[src/rtl/ls_stream_sel_sequencer.sv]
// Load/store stream-select sequencer.
// Snapshots per-slot crossbar select configurations on start and presents them
// one slot at a time. It advances on each step handshake and loops over the
// slot list for the requested number of iterations.
// Optional: define MAGE_LS_SEL_PERF_EN to add the stall_cycles_o counter.
module ls_stream_sel_sequencer #(
  parameter int unsigned N_SLOTS  = 4,
  parameter int unsigned N_GROUPS = 4,
  parameter int unsigned N_BANKS  = 2,
  parameter int unsigned L_SEL_W  = 2,
  parameter int unsigned S_SEL_W  = 2,
  parameter int unsigned ITER_W   = 16
) (
  input  logic                                            clk_i,
  input  logic                                            rst_n_i,
  input  logic                                            start_i,
  input  logic                                            abort_i,
  input  logic [$clog2(N_SLOTS+1)-1:0]                    n_slots_i,
  input  logic [ITER_W-1:0]                               n_iter_i,
  input  logic [N_SLOTS*N_GROUPS*N_BANKS*L_SEL_W-1:0]     l_sel_cfg_i,
  input  logic [N_SLOTS*N_GROUPS*N_BANKS*S_SEL_W-1:0]     s_sel_cfg_i,
  input  logic                                            step_i,
  output logic [N_GROUPS-1:0][N_BANKS-1:0][L_SEL_W-1:0]   l_stream_sel_o,
  output logic [N_GROUPS-1:0][N_BANKS-1:0][S_SEL_W-1:0]   s_stream_sel_o,
  output logic                                            sel_valid_o,
  output logic [$clog2(N_SLOTS)-1:0]                      slot_idx_o,
  output logic [ITER_W-1:0]                               iter_idx_o,
  output logic                                            busy_o,
  output logic                                            done_o
`ifdef MAGE_LS_SEL_PERF_EN
  ,
  output logic [31:0]                                     stall_cycles_o
`endif
);

  localparam int unsigned CNT_W  = $clog2(N_SLOTS+1);
  localparam int unsigned SLOT_W = $clog2(N_SLOTS);

  typedef enum logic [1:0] {IDLE, RUN, DONE} state_t;

  // Packed views: element [s][g][b] sits at bit ((s*N_GROUPS+g)*N_BANKS+b)*W.
  typedef logic [N_SLOTS-1:0][N_GROUPS-1:0][N_BANKS-1:0][L_SEL_W-1:0] l_cfg_t;
  typedef logic [N_SLOTS-1:0][N_GROUPS-1:0][N_BANKS-1:0][S_SEL_W-1:0] s_cfg_t;

  state_t              state_q;
  l_cfg_t              l_cfg_in;
  s_cfg_t              s_cfg_in;
  l_cfg_t              l_cfg_q;
  s_cfg_t              s_cfg_q;
  logic [CNT_W-1:0]    n_slots_q;
  logic [ITER_W-1:0]   n_iter_q;
  logic [CNT_W-1:0]    n_slots_eff;
  logic [SLOT_W-1:0]   slot_nxt;
  logic                last_slot;
  logic                last_iter;
  logic                zero_len;

  // Reinterpret the flat config ports and derive the step decisions.
  assign l_cfg_in    = l_sel_cfg_i;
  assign s_cfg_in    = s_sel_cfg_i;
  assign n_slots_eff = (n_slots_i > CNT_W'(N_SLOTS)) ? CNT_W'(N_SLOTS) : n_slots_i;
  assign slot_nxt    = slot_idx_o + SLOT_W'(1);
  assign last_slot   = (CNT_W'(slot_idx_o) == (n_slots_q - CNT_W'(1)));
  assign last_iter   = (iter_idx_o == (n_iter_q - ITER_W'(1)));
  assign zero_len    = (n_slots_i == '0) || (n_iter_i == '0);

  // Sequencer FSM with registered outputs.
  always_ff @(posedge clk_i or negedge rst_n_i) begin
    if (!rst_n_i) begin
      state_q        <= IDLE;
      l_cfg_q        <= '0;
      s_cfg_q        <= '0;
      n_slots_q      <= '0;
      n_iter_q       <= '0;
      l_stream_sel_o <= '0;
      s_stream_sel_o <= '0;
      sel_valid_o    <= 1'b0;
      slot_idx_o     <= '0;
      iter_idx_o     <= '0;
      busy_o         <= 1'b0;
      done_o         <= 1'b0;
    end else if (abort_i) begin
      state_q        <= IDLE;
      l_stream_sel_o <= '0;
      s_stream_sel_o <= '0;
      sel_valid_o    <= 1'b0;
      slot_idx_o     <= '0;
      iter_idx_o     <= '0;
      busy_o         <= 1'b0;
      done_o         <= 1'b0;
    end else begin
      case (state_q)
        IDLE: begin
          done_o <= 1'b0;
          if (start_i) begin
            busy_o <= 1'b1;
            if (zero_len) begin
              state_q <= DONE;
              done_o  <= 1'b1;
            end else begin
              state_q        <= RUN;
              l_cfg_q        <= l_cfg_in;
              s_cfg_q        <= s_cfg_in;
              n_slots_q      <= n_slots_eff;
              n_iter_q       <= n_iter_i;
              slot_idx_o     <= '0;
              iter_idx_o     <= '0;
              l_stream_sel_o <= l_cfg_in[0];
              s_stream_sel_o <= s_cfg_in[0];
              sel_valid_o    <= 1'b1;
            end
          end
        end
        RUN: begin
          if (step_i && sel_valid_o) begin
            if (!last_slot) begin
              slot_idx_o     <= slot_nxt;
              l_stream_sel_o <= l_cfg_q[slot_nxt];
              s_stream_sel_o <= s_cfg_q[slot_nxt];
            end else if (!last_iter) begin
              slot_idx_o     <= '0;
              iter_idx_o     <= iter_idx_o + ITER_W'(1);
              l_stream_sel_o <= l_cfg_q[0];
              s_stream_sel_o <= s_cfg_q[0];
            end else begin
              state_q     <= DONE;
              sel_valid_o <= 1'b0;
              done_o      <= 1'b1;
            end
          end
        end
        DONE: begin
          state_q <= IDLE;
          busy_o  <= 1'b0;
          done_o  <= 1'b0;
        end
        default: begin
          state_q     <= IDLE;
          busy_o      <= 1'b0;
          sel_valid_o <= 1'b0;
          done_o      <= 1'b0;
        end
      endcase
    end
  end

`ifdef MAGE_LS_SEL_PERF_EN
  // Saturating count of RUN cycles without a step; cleared on an accepted start.
  always_ff @(posedge clk_i or negedge rst_n_i) begin
    if (!rst_n_i) begin
      stall_cycles_o <= '0;
    end else if ((state_q == IDLE) && start_i && !abort_i) begin
      stall_cycles_o <= '0;
    end else if ((state_q == RUN) && !step_i && (stall_cycles_o != '1)) begin
      stall_cycles_o <= stall_cycles_o + 32'd1;
    end
  end
`endif

endmodule

[config.mk]
export PLATFORM = asap7
export DESIGN_NAME = ls_stream_sel_sequencer
export DESIGN_NICKNAME = d
export VERILOG_FILES = /design/src/rtl/ls_stream_sel_sequencer.sv
export SDC_FILE = /design/constraint.sdc
export NUM_CORES = 1
export LEC_CHECK = 0
export ABC_AREA = 1
export BUFFER_PORTS_ARGS = -buffer_cell BUFx4_ASAP7_75t_R
export CAP_MARGIN = 40
export CORE_MARGIN = 2.5
export CORE_UTILIZATION = 50
export CORNER = WC
export DETAILED_ROUTE_END_ITERATION = 8
export PLACE_DENSITY_LB_ADDON = 0.25
export SETUP_SLACK_MARGIN = 2.0
export SLEW_MARGIN = 25
export SYNTH_ARGS = -nofsm -noshare
export SYNTH_HDL_FRONTEND = slang
export SYNTH_SLANG_ARGS = --single-unit
[constraint.sdc]
# times in ps, capacitances in fF
create_clock -name clk_i -period 1470 [get_ports clk_i]
set_clock_uncertainty 20 [all_clocks]
set_input_delay 220.5 -clock clk_i [delete_from_list [all_inputs] [get_ports clk_i]]
set_output_delay 220.5 -clock clk_i [all_outputs]
set_load 1 [all_outputs]
==> results.py, run 1 <==
metrics = {
    "run_status": {
        "outcome": "finished, final reports clean",
    },
    "layout": {
        "area_growth_pct": 21.7,
        "nets": 1880,
        "layout-drive-gt1-share": 0.227,
        "antenna_cells": 0,
    },
    "timing": {
        "fin_ws_ps": 558,
        "fin_setup_tns_ps": 0,
        "timing.hold.ws_ps": 60.5,
        "fin_crit_ps": 912,
        "slew_headroom": 0.277,
        "finalSetupViolCount": 0,
        "report.final.slew_viol_count": 0,
        "fmax_mhz": 1100,
        "finalCritPeriodShare": 0.620,
        "hold_violations": 0,
        "tightest_slew_ps": 232,
        "rsz0062_at_grt": "false",
    },
    "logic_synthesis": {
        "ys_ff_latch": 202,
        "synth-seq-area-share": 0.435,
        "synth-compound-area-share": 0.207,
        "synth-xor-area-share": 0.0191,
        "synthSimpleGateAreaFrac": 0.242,
        "synth.distinct_cells": 29,
        "synth_area_um2": 176,
        "synthCells": 1360,
        "synthAdderAreaFrac": 0,
        "synth_comb_area_leader": "simple AND/OR/NAND/NOR gates",
        "yosysWarnings": 1,
        "synth.avg_cell_area_um2": 0.129,
    },
    "power_and_ir_drop": {
        "p_int_uw": 302,
        "irDropWorstVdd_mv": 0.666,
        "p_per_area_nw_per_um2": 2140,
        "pwr-share-comb": 0.385,
        "p_sw_uw": 154,
        "switching_share": 0.337,
        "power.leakage_nw": 2180,
        "power_uw": 458,
        "pwr-share-seq": 0.356,
        "p_clk_frac": 0.259,
    },
    "grt": {
        "grt_use_total": 0.0943,
        "grt-ovfl-total": 0,
        "first_global_vias": 11900,
        "grt_pass1_wl_mm": 6.80,
        "grt_max_degree": 98,
    },
    "worst_setup_path": {
        "start_kind": "primary input",
        "crit_path_max_incr_delay_ps": 118,
        "crit_type": "in2reg",
        "startpoint": "abort_i",
        "r2r-end": "iter_idx_o[1]",
        "path_cells": "BUFx4 -> INVx2 -> AND3x1 -> INVx1 -> AO21x1 -> OA21x2 -> INVx1 -> AOI21x1 -> INVx1 -> AO21x1 -> NOR2x1 -> BUFx2 -> NAND2x1 -> OAI21x1",
        "path_max_fanout": 36,
        "cp.required_ps": 1554,
        "cp.arrival_ps": 996,
        "r2r_slack_ps": 622,
        "slowest_stage": "BUFx2",
        "critPathTopFamily": "buffers and inverters",
        "worst-path-buf-inv": 6,
        "endpoint": "iter_idx_o[1]",
        "path_common_cell": "INVx1",
        "reg2reg_depth": 13,
        "crit-reg2reg-launch": "state_q[0]",
        "critical_path_depth": 14,
        "endpoint_kind": "register",
    },
    "run": {
        "drv_cap": 0,
    },
    "cts": {
        "clkTransAtPathRegs_ps": 23,
        "cts_sinks": 202,
        "clock_latency_ps": 149,
        "clockRootBuffer": "BUFx4",
        "postCtsSetupBuffers": 0,
        "cts_tree": "built",
        "cts_buffers": 27,
        "cts_max_level": 1,
        "cts_buffer_depth": 3,
        "cts.repair.resized": 0,
        "postCtsHoldBufs": 0,
    },
    "floorplan": {
        "die_h_um": 23.8,
        "die_x_um": 23.8,
        "io_pins": 205,
        "die-area_um2": 564,
        "floorplan.initialDensity": 0.513,
        "row_count": 68,
        "core_um2": 343,
    },
    "routing": {
        "drt_iter0_drc": 303,
        "ant_nets": 0,
        "first_pass_iters": 4,
        "routedWlPerCell_um": 2.41,
        "num_vias": 13300,
        "drc_errors": 0,
        "routed_via_density": 7.04,
        "wl_mm": 4.54,
    },
    "worst_hold_path": {
        "hold_class": "in2async",
    },
    "placed_design": {
        "gp_congestion": 0.592,
        "io_buffers": 204,
        "hpwlAfterDp_mm": 3.33,
        "dp_worst_setup_slack_ps": 427,
    },
}
area by class of cell:
| type | count | area [um2] |
|---|---|---|
| repair buffers | 227 | 24.8 |
| fillers | 1888 | 129 |
| flip-flops and latches | 202 | 76.6 |
| multi-input cells | 837 | 82.4 |
| inverters | 231 | 10.2 |
| clock inverters | 2 | 0.190 |
| clock buffers | 47 | 7.10 |
| well taps | 136 | 3.97 |
| tie cells | 202 | 8.84 |
kinds of logic after synthesis:
logic type,after synthesis
other,1
AOI/OAI and AO/OA,378
xor gates and xnor gates,21
buffers and inverters,320
DFF,202
and+or+nand+nor,438
state kept, by name (all words and copies together) (netlist names), 2 cells and up:
register        count
n_slots_q           3
s_stream_sel_o     16
l_stream_sel_o     16
iter_idx_o         16
slot_idx_o          2
l_cfg_q            64
s_cfg_q            64
state_q             2
n_iter_q           16
routing by layer:
metal / vias up / global-route usage / wire length, um
M1: 4923 / - / -
M2: 7255 / 0.209 / 1570
M3: 910 / 0.175 / 2010
M4: 177 / 0.0450 / 658
M5: 0 / 0.0363 / 307
M6: 0 / 0 / 0
M7: - / 0 / 0
worst min-delay path by stage:
stage | from | endpoint | slack, ps
after floorplan | sel_valid_o | sel_valid_o | 60
after global placement | sel_valid_o | sel_valid_o | 64
after detailed placement | sel_valid_o | sel_valid_o | 63
after CTS | sel_valid_o | sel_valid_o | 63
after global routing | rst_n_i | n_iter_q[7] | 56
final | rst_n_i | n_iter_q[7] | 60
cell usage after synthesis:
cell type	instances	area, um2
AND4x1	4	0.408
NAND3x1	17	2.73
NOR2x2	3	0.437
OAI22x1	2	0.292
OAI21x1	35	4.08
AO221x1	1	0.146
AND2x2	43	3.76
NAND2x2	32	4.67
OR2x2	1	0.0875
NAND3x2	1	0.292
BUFx3	7	0.612
DFFASRHQNx1	202	76.6
OA21x2	9	0.919
TIEHIx1	1	0.0437
INVx1	228	9.97
BUFx2	79	5.76
OR4x1	4	0.408
NOR2x1	55	4.81
AO22x1	31	4.07
BUFx6f	3	0.437
AOI21x1	18	2.10
AND3x1	154	13.5
NAND2x1	114	9.97
XOR2x2	17	2.73
AO21x1	280	24.5
NOR3x1	10	1.60
OA211x2	2	0.233
XNOR2x2	4	0.642
INVx2	3	0.175
power groups by stage:
stage          Combinational [mW]  Clock, mW  Sequential (mW)
5_1_grt                     0.186      0.124            0.165
3_3_place_gp                0.173          0            0.165
4_1_cts                     0.175      0.120            0.163
3_5_place_dp                0.175          0            0.166
2_1_floorplan               0.138          0            0.163
6_report                    0.177      0.118            0.163
per-stage QoR:
step	util	area [um2]	std cells
floorplan	-	185	1561
global placement	0.595	204	1825
detailed placement	0.596	204	1827
CTS	0.617	212	1876
global route	0.624	214	1884
finish	0.624	214	1884
layout by cell type, fill, tap and decap left out, drive strengths merged, types with 31 or more instances in the layout:
master / netlist / final
AND2: 43 / 43
AND3: 154 / 154
AO21: 280 / 280
AO22: 31 / 31
BUF: 89 / 274
DFFASRHQN: 202 / 202
INV: 231 / 233
NAND2: 146 / 146
NOR2: 58 / 58
OAI21: 35 / 35
TIEHI: 1 / 202
(Power assumes the default switching activity.)
==> run 2: changes to the inputs <==
Clock period 1470 ps to 930 ps, I/O delays scaled along.
==> run 2 against run 1 <==
  * First-iteration DRC count grew 16%
  * Final area about the same
  * Wire length down 0.95%
  * Count of clock-buffer cells in the layout decreased by 1
  * Global-route usage shrank 0.11 points
  * Power increased by 58%
  * Sequential power rose by 58%
  * Critical path depth did not move
  * Largest power group unchanged
==> results.py, run 2 (synthesis gave the netlist of run 1 again) <==
metrics = {
    "worst_setup_path": {
        "crit_type": "reg2reg",
        "start_kind": "register",
        "cp.arrival_ps": 819,
        "endpoint_kind": "register",
        "path_max_fanout": 34,
        "cp.required_ps": 1020,
        "reg2reg_depth": 14,
    },
    "routing": {
        "routed_via_density": 7.02,
        "num_vias": 13200,
        "drc_errors": 0,
        "wl_m3_mm": 1.93,
        "routedWlPerCell_um": 2.38,
        "wl_mm": 4.49,
        "routedLengthm2_mm": 1.58,
        "drt_iter0_drc": 350,
        "first_pass_iters": 4,
        "m4_length_um": 620,
        "ant_nets": 0,
    },
    "placed_design": {
        "io_buffers": 204,
        "hpwlAfterDp_mm": 3.29,
        "gp_congestion": 0.572,
    },
    "layout": {
        "biggestRegsByFlops": "l_cfg_q: 64 flops, s_cfg_q: 64 flops",
        "finalCoreUtilization": 0.624,
        "multi_input_area_um2": 82.4,
        "layout-drive-gt1-share": 0.228,
        "regArea_um2": 76.6,
        "layout_commonest_cell": "AO21x1",
        "fillers": 1886,
        "antenna_cells": 0,
        "most-common-layout-cells": "AO21x1, INVx1, BUFx4",
        "area_growth_pct": 21.7,
        "nets": 1884,
    },
    "power_and_ir_drop": {
        "p_per_area_nw_per_um2": 3380,
        "power.leakage_nw": 2160,
        "irDropWorstVdd_mv": 1.01,
    },
    "grt": {
        "grt_pass1_wl_mm": 6.78,
        "grt_max_degree": 96,
        "grt-ovfl-total": 0,
        "first_global_vias": 12100,
        "grt_use_total": 0.0932,
    },
    "floorplan": {
        "core_um2": 343,
        "row_count": 68,
        "die-area_um2": 564,
        "die_h_um": 23.8,
        "io_pins": 205,
        "floorplan.initialDensity": 0.513,
        "die_x_um": 23.8,
    },
    "timing": {
        "fmax_mhz": 1370,
        "fin_setup_tns_ps": 0,
        "hold_violations": 0,
        "rsz0062_at_grt": "false",
        "finalSetupViolCount": 0,
        "report.final.slew_viol_count": 0,
        "finalCritPeriodShare": 0.784,
        "slew_headroom": 0.288,
        "fin_crit_ps": 729,
        "tightest_slew_ps": 228,
    },
    "cts": {
        "postCtsSetupBuffers": 0,
        "cts_tree": "built",
        "clkTransAtPathRegs_ps": 24,
        "cts_buffer_depth": 3,
        "clock_latency_ps": 149,
        "cts_max_level": 1,
        "clockRootBuffer": "BUFx4",
        "cts_buffers": 27,
        "cts_sinks": 202,
    },
    "worst_hold_path": {
        "hold_class": "in2reg",
        "min_path_cells": 3,
    },
    "run": {
        "drv_cap": 0,
    },
    "run_status": {
        "outcome": "finished, final reports clean",
    },
}
==> run 2: cell types whose count changed in the layout (fill, tap and decap cells not counted) <==
cell and change:
BUFx10 -2, BUFx6f +1, BUFx16f -1, BUFx3 +4
BUFx24 +1, BUFx2 +1, BUFx8 -1
==> run 2: worst paths after layout <==
kind / from / slack (ps) / endpoint
hold reg to reg: sel_valid_o / 63 / sel_valid_o
min in group asynchronous: rst_n_i / 22 / iter_idx_o[7]
hold / removal: n_slots_i[0] / 15 / n_slots_q[0]
setup / recovery: n_iter_q[1] / 201 / l_stream_sel_o[4]
max in group asynchronous: rst_n_i / 582 / l_cfg_q[3]
setup reg to reg: n_iter_q[1] / 201 / l_stream_sel_o[4]
==> run 2: metrics by stage <==
step           hold slack [ps]  worst slack (ps)  cells  total power, mW  instance area [um2]
3_5_place_dp              62.9               176   1831            0.537                  205
3_3_place_gp              62.3               184   1829            0.532                  204
2_1_floorplan             59.9               298   1561            0.475                  185
5_1_grt                   2.67               173   1887            0.750                  214
4_1_cts                   9.77               202   1880            0.723                  212
6_report                  15.1               201   1887            0.723                  214
==> run 2: final cells by class <==
class / count / share of cell area
flip-flops and latches: 202 / 0.358
clock inverters: 2 / 0.000885
well taps: 136 / 0.0185
multi-input cells: 837 / 0.385
clock buffers: 46 / 0.0330
repair buffers: 231 / 0.116
inverters: 231 / 0.0478
tie cells: 202 / 0.0413
==> run 2: critical path, stage by stage, from the launching register on <==
cell and delay (ps):
DFFASRHQNx1 123, NAND2x2 55, NOR2x2 47, AOI21x1 38, INVx2 24, AOI21x1 27
INVx1 20, NAND2x1 24, NOR2x1 25, NAND3x1 29, NOR3x1 40, AOI21x1 26
BUFx3 103, NAND2x1 46, NAND2x2 28
==> run 2: timing repair <==
item / 4_1_cts / 5_1_grt
setup endpoints to repair: 0 / 0
resized for setup: 0 / 0
hold buffers: 1 / 1
endpoints found under the hold margin: 12 / 34
==> run 2: routing by layer <==
| metal | global-route usage | vias up |
|---|---|---|
| M2 | 0.211 | 7195 |
| M3 | 0.167 | 917 |
| M6 | 0 | 0 |
| M5 | 0.0434 | 4 |
| M1 | - | 4930 |
| M4 | 0.0401 | 194 |
| M7 | 0 | - |
==> run 2: power by group <==
part / internal [mW] / switching (mW) / leakage [nW] / total [mW]
sequential: 0.236 / 0.0210 / 450 / 0.258
combinational: 0.129 / 0.149 / 1570 / 0.279
clock: 0.113 / 0.0736 / 134 / 0.186
total: 0.477 / 0.244 / 2160 / 0.723
==> run 3: changes to the inputs <==
Settings changed: ABC_AREA 1 to 0.
Clock period 930 ps to 650 ps, I/O delays scaled along.
==> run 3 against run 2 <==
  * Register-to-register slack worse by 190 ps
  * Synthesized area is 0.46% lower
  * First-iteration DRC count is 5.7% higher
  * Hold slack worse by 10 ps
  * Setup slack worse by 190 ps
  * Die area is 0.37% lower
  * Sequential power is 86% higher
  * Wire length is 5.7% higher
  * Global-route usage is 0.44 points higher
  * Non-clock buffer count is 261 higher
  * Clock power is 45% higher
  * Core utilization is 4.7 points higher
  * Critical path type unchanged
  * Largest cell class unchanged
==> results.py, run 3 <==
metrics = {
    "floorplan": {
        "die-area_um2": 562,
        "row_count": 68,
        "floorplan.initialDensity": 0.512,
        "die_x_um": 23.7,
        "core_um2": 342,
        "io_pins": 205,
        "die_h_um": 23.7,
    },
    "logic_synthesis": {
        "synth.distinct_cells": 34,
        "synth-seq-area-share": 0.437,
        "dominantRegCellSynth": "DFFASRHQNx1",
        "yosysWarnings": 1,
        "synth.avg_cell_area_um2": 0.141,
        "ys_ff_latch": 202,
        "yosys.area.top_type_share": 0.437,
        "yosysMostFrequentCell": "AO21x1",
        "synthCells": 1242,
        "synth_area_um2": 175,
        "yosysTopAreaCell": "DFFASRHQNx1",
        "synthArstFlopShare": 1.00,
        "ys_top_cells_by_count": "AO21x1, DFFASRHQNx1, INVx1",
        "synth_top_cells_by_area": "DFFASRHQNx1, AO21x1, OA31x2, NOR2x1, AND2x2",
    },
    "layout": {
        "fin_cells": 2004,
        "layout-drive-gt1-share": 0.408,
        "most-common-layout-cells": "BUFx2, AO21x1, BUFx4",
        "biggestRegsByFlops": "l_cfg_q: 64 flops, s_cfg_q: 64 flops",
        "fillers": 1771,
        "finalCoreUtilization": 0.671,
        "antenna_cells": 0,
        "layout_commonest_cell": "BUFx2",
        "nets": 2004,
        "area_growth_pct": 31.1,
    },
    "timing": {
        "fin_crit_ps": 635,
        "rsz0062_at_grt": "false",
        "report.final.slew_viol_count": 0,
        "fin_ws_ps": 14.9,
        "hold_violations": 0,
        "fin_setup_tns_ps": 0,
        "finalCritPeriodShare": 0.977,
        "slew_headroom": 0.361,
        "tightest_slew_ps": 204,
        "finalSetupViolCount": 0,
        "fmax_mhz": 1570,
    },
    "cts": {
        "clkTransAtPathRegs_ps": 23,
        "clock_latency_ps": 147,
        "clockRootBuffer": "BUFx4",
        "cts_max_level": 1,
        "cts_buffer_depth": 3,
        "cts_tree": "built",
        "cts_buffers": 27,
        "cts_sinks": 202,
    },
    "power_and_ir_drop": {
        "power_mw": 1.34,
        "power.leakage_nw": 2390,
        "irDropWorstVdd_mv": 1.76,
        "p_per_area_nw_per_um2": 5830,
    },
    "run": {
        "drv_cap": 0,
    },
    "routing": {
        "drt_iter0_drc": 370,
        "routedWlPerCell_um": 2.37,
        "first_pass_iters": 4,
        "drc_errors": 0,
        "wl_mm": 4.75,
        "ant_nets": 0,
        "routed_via_density": 7.08,
        "num_vias": 14200,
    },
    "worst_setup_path": {
        "cp.arrival_ps": 747,
        "path_max_fanout": 12,
        "crit_type": "reg2reg",
        "cp.required_ps": 761,
        "start_kind": "register",
        "endpoint_kind": "register",
    },
    "placed_design": {
        "place_inst": 1730,
        "io_buffers": 204,
        "hpwlAfterDp_mm": 3.42,
        "gp_congestion": 0.603,
        "dp_worst_setup_slack_ps": 14.6,
    },
    "grt": {
        "grt_use_total": 0.0975,
        "grt_pass1_wl_mm": 7.12,
        "first_global_vias": 12900,
        "grt_max_degree": 76,
        "grt-ovfl-total": 0,
    },
    "worst_hold_path": {
        "hold_class": "in2async",
    },
    "run_status": {
        "outcome": "finished, final reports clean",
    },
}
## run 3: logic make-up (layout without fill, tap and decap cells)
logic type | after synthesis | in the layout | share of synthesized area
AO/OA/AOI/OAI | 398 | 398 | 0.267
XOR/XNOR | 23 | 23 | 0.0211
buffers and inverters | 249 | 674 | 0.0844
flip-flops | 202 | 202 | 0.437
other | 1 | 202 | 0.000250
AND/OR/NAND/NOR | 369 | 369 | 0.190
## run 3: layer usage
metal  track usage  wire length, um  vias to the layer above
M5          0.0383              310                        2
M6               0                0                        0
M4          0.0308              618                      190
M2           0.220             1640                     7645
M1               -                -                     5260
M7               0                0                        -
M3           0.189             2180                     1095
## run 3: layout make-up
cell class	count	area, um2	share of cell area
Tie cell	202	8.84	0.0385
Multi-Input combinational cell	790	83.8	0.365
Clock inverter	1	0.0729	0.000318
Inverter	137	6.07	0.0264
Sequential cell	202	76.6	0.334
Timing Repair Buffer	492	43.1	0.188
Tap cell	136	3.97	0.0173
Clock buffer	44	7.12	0.0310
## run 3: worst max-delay path, stage by stage (launching register included)
cell	delay [ps]
DFFASRHQNx1	89
AND4x2	67
BUFx2	56
AND4x1	63
XNOR2x2	59
OR5x1	99
BUFx2	67
OA211x2	58
OR3x1	43
## run 3: worst paths after layout
check	startpoint	endpoint	slack, ps	cells past startpoint
worst max-delay path	n_iter_q[0]	iter_idx_o[0]	15	8
worst min-delay path	rst_n_i	l_cfg_q[17]	5	3
worst max register to register	n_iter_q[0]	iter_idx_o[0]	15	8
worst min register to register	done_o	done_o	74	1
max in group asynchronous	rst_n_i	s_cfg_q[44]	523	3
min in group clk_i	abort_i	done_o	9	4
## run 3: timing repair
item,CTS,global route
endpoints found under the setup margin,0,22
hold buffers,210,19
setup buffers,0,0
hold endpoints to repair,215,19
## run 3: report_power, final
part           internal, mW  leakage (nW)  switching [mW]
clock                 0.163           134           0.105
combinational         0.314          1800           0.275
sequential            0.414           451          0.0642
## run 3: stage by stage
step | cell area, um2 | hold WS (ps)
2_1_floorplan | 184 | 49.3
6_report | 230 | 4.69
4_1_cts | 228 | 0.0918
3_5_place_dp | 205 | 73.3
5_1_grt | 230 | 0.0128
3_3_place_gp | 205 | 71.8
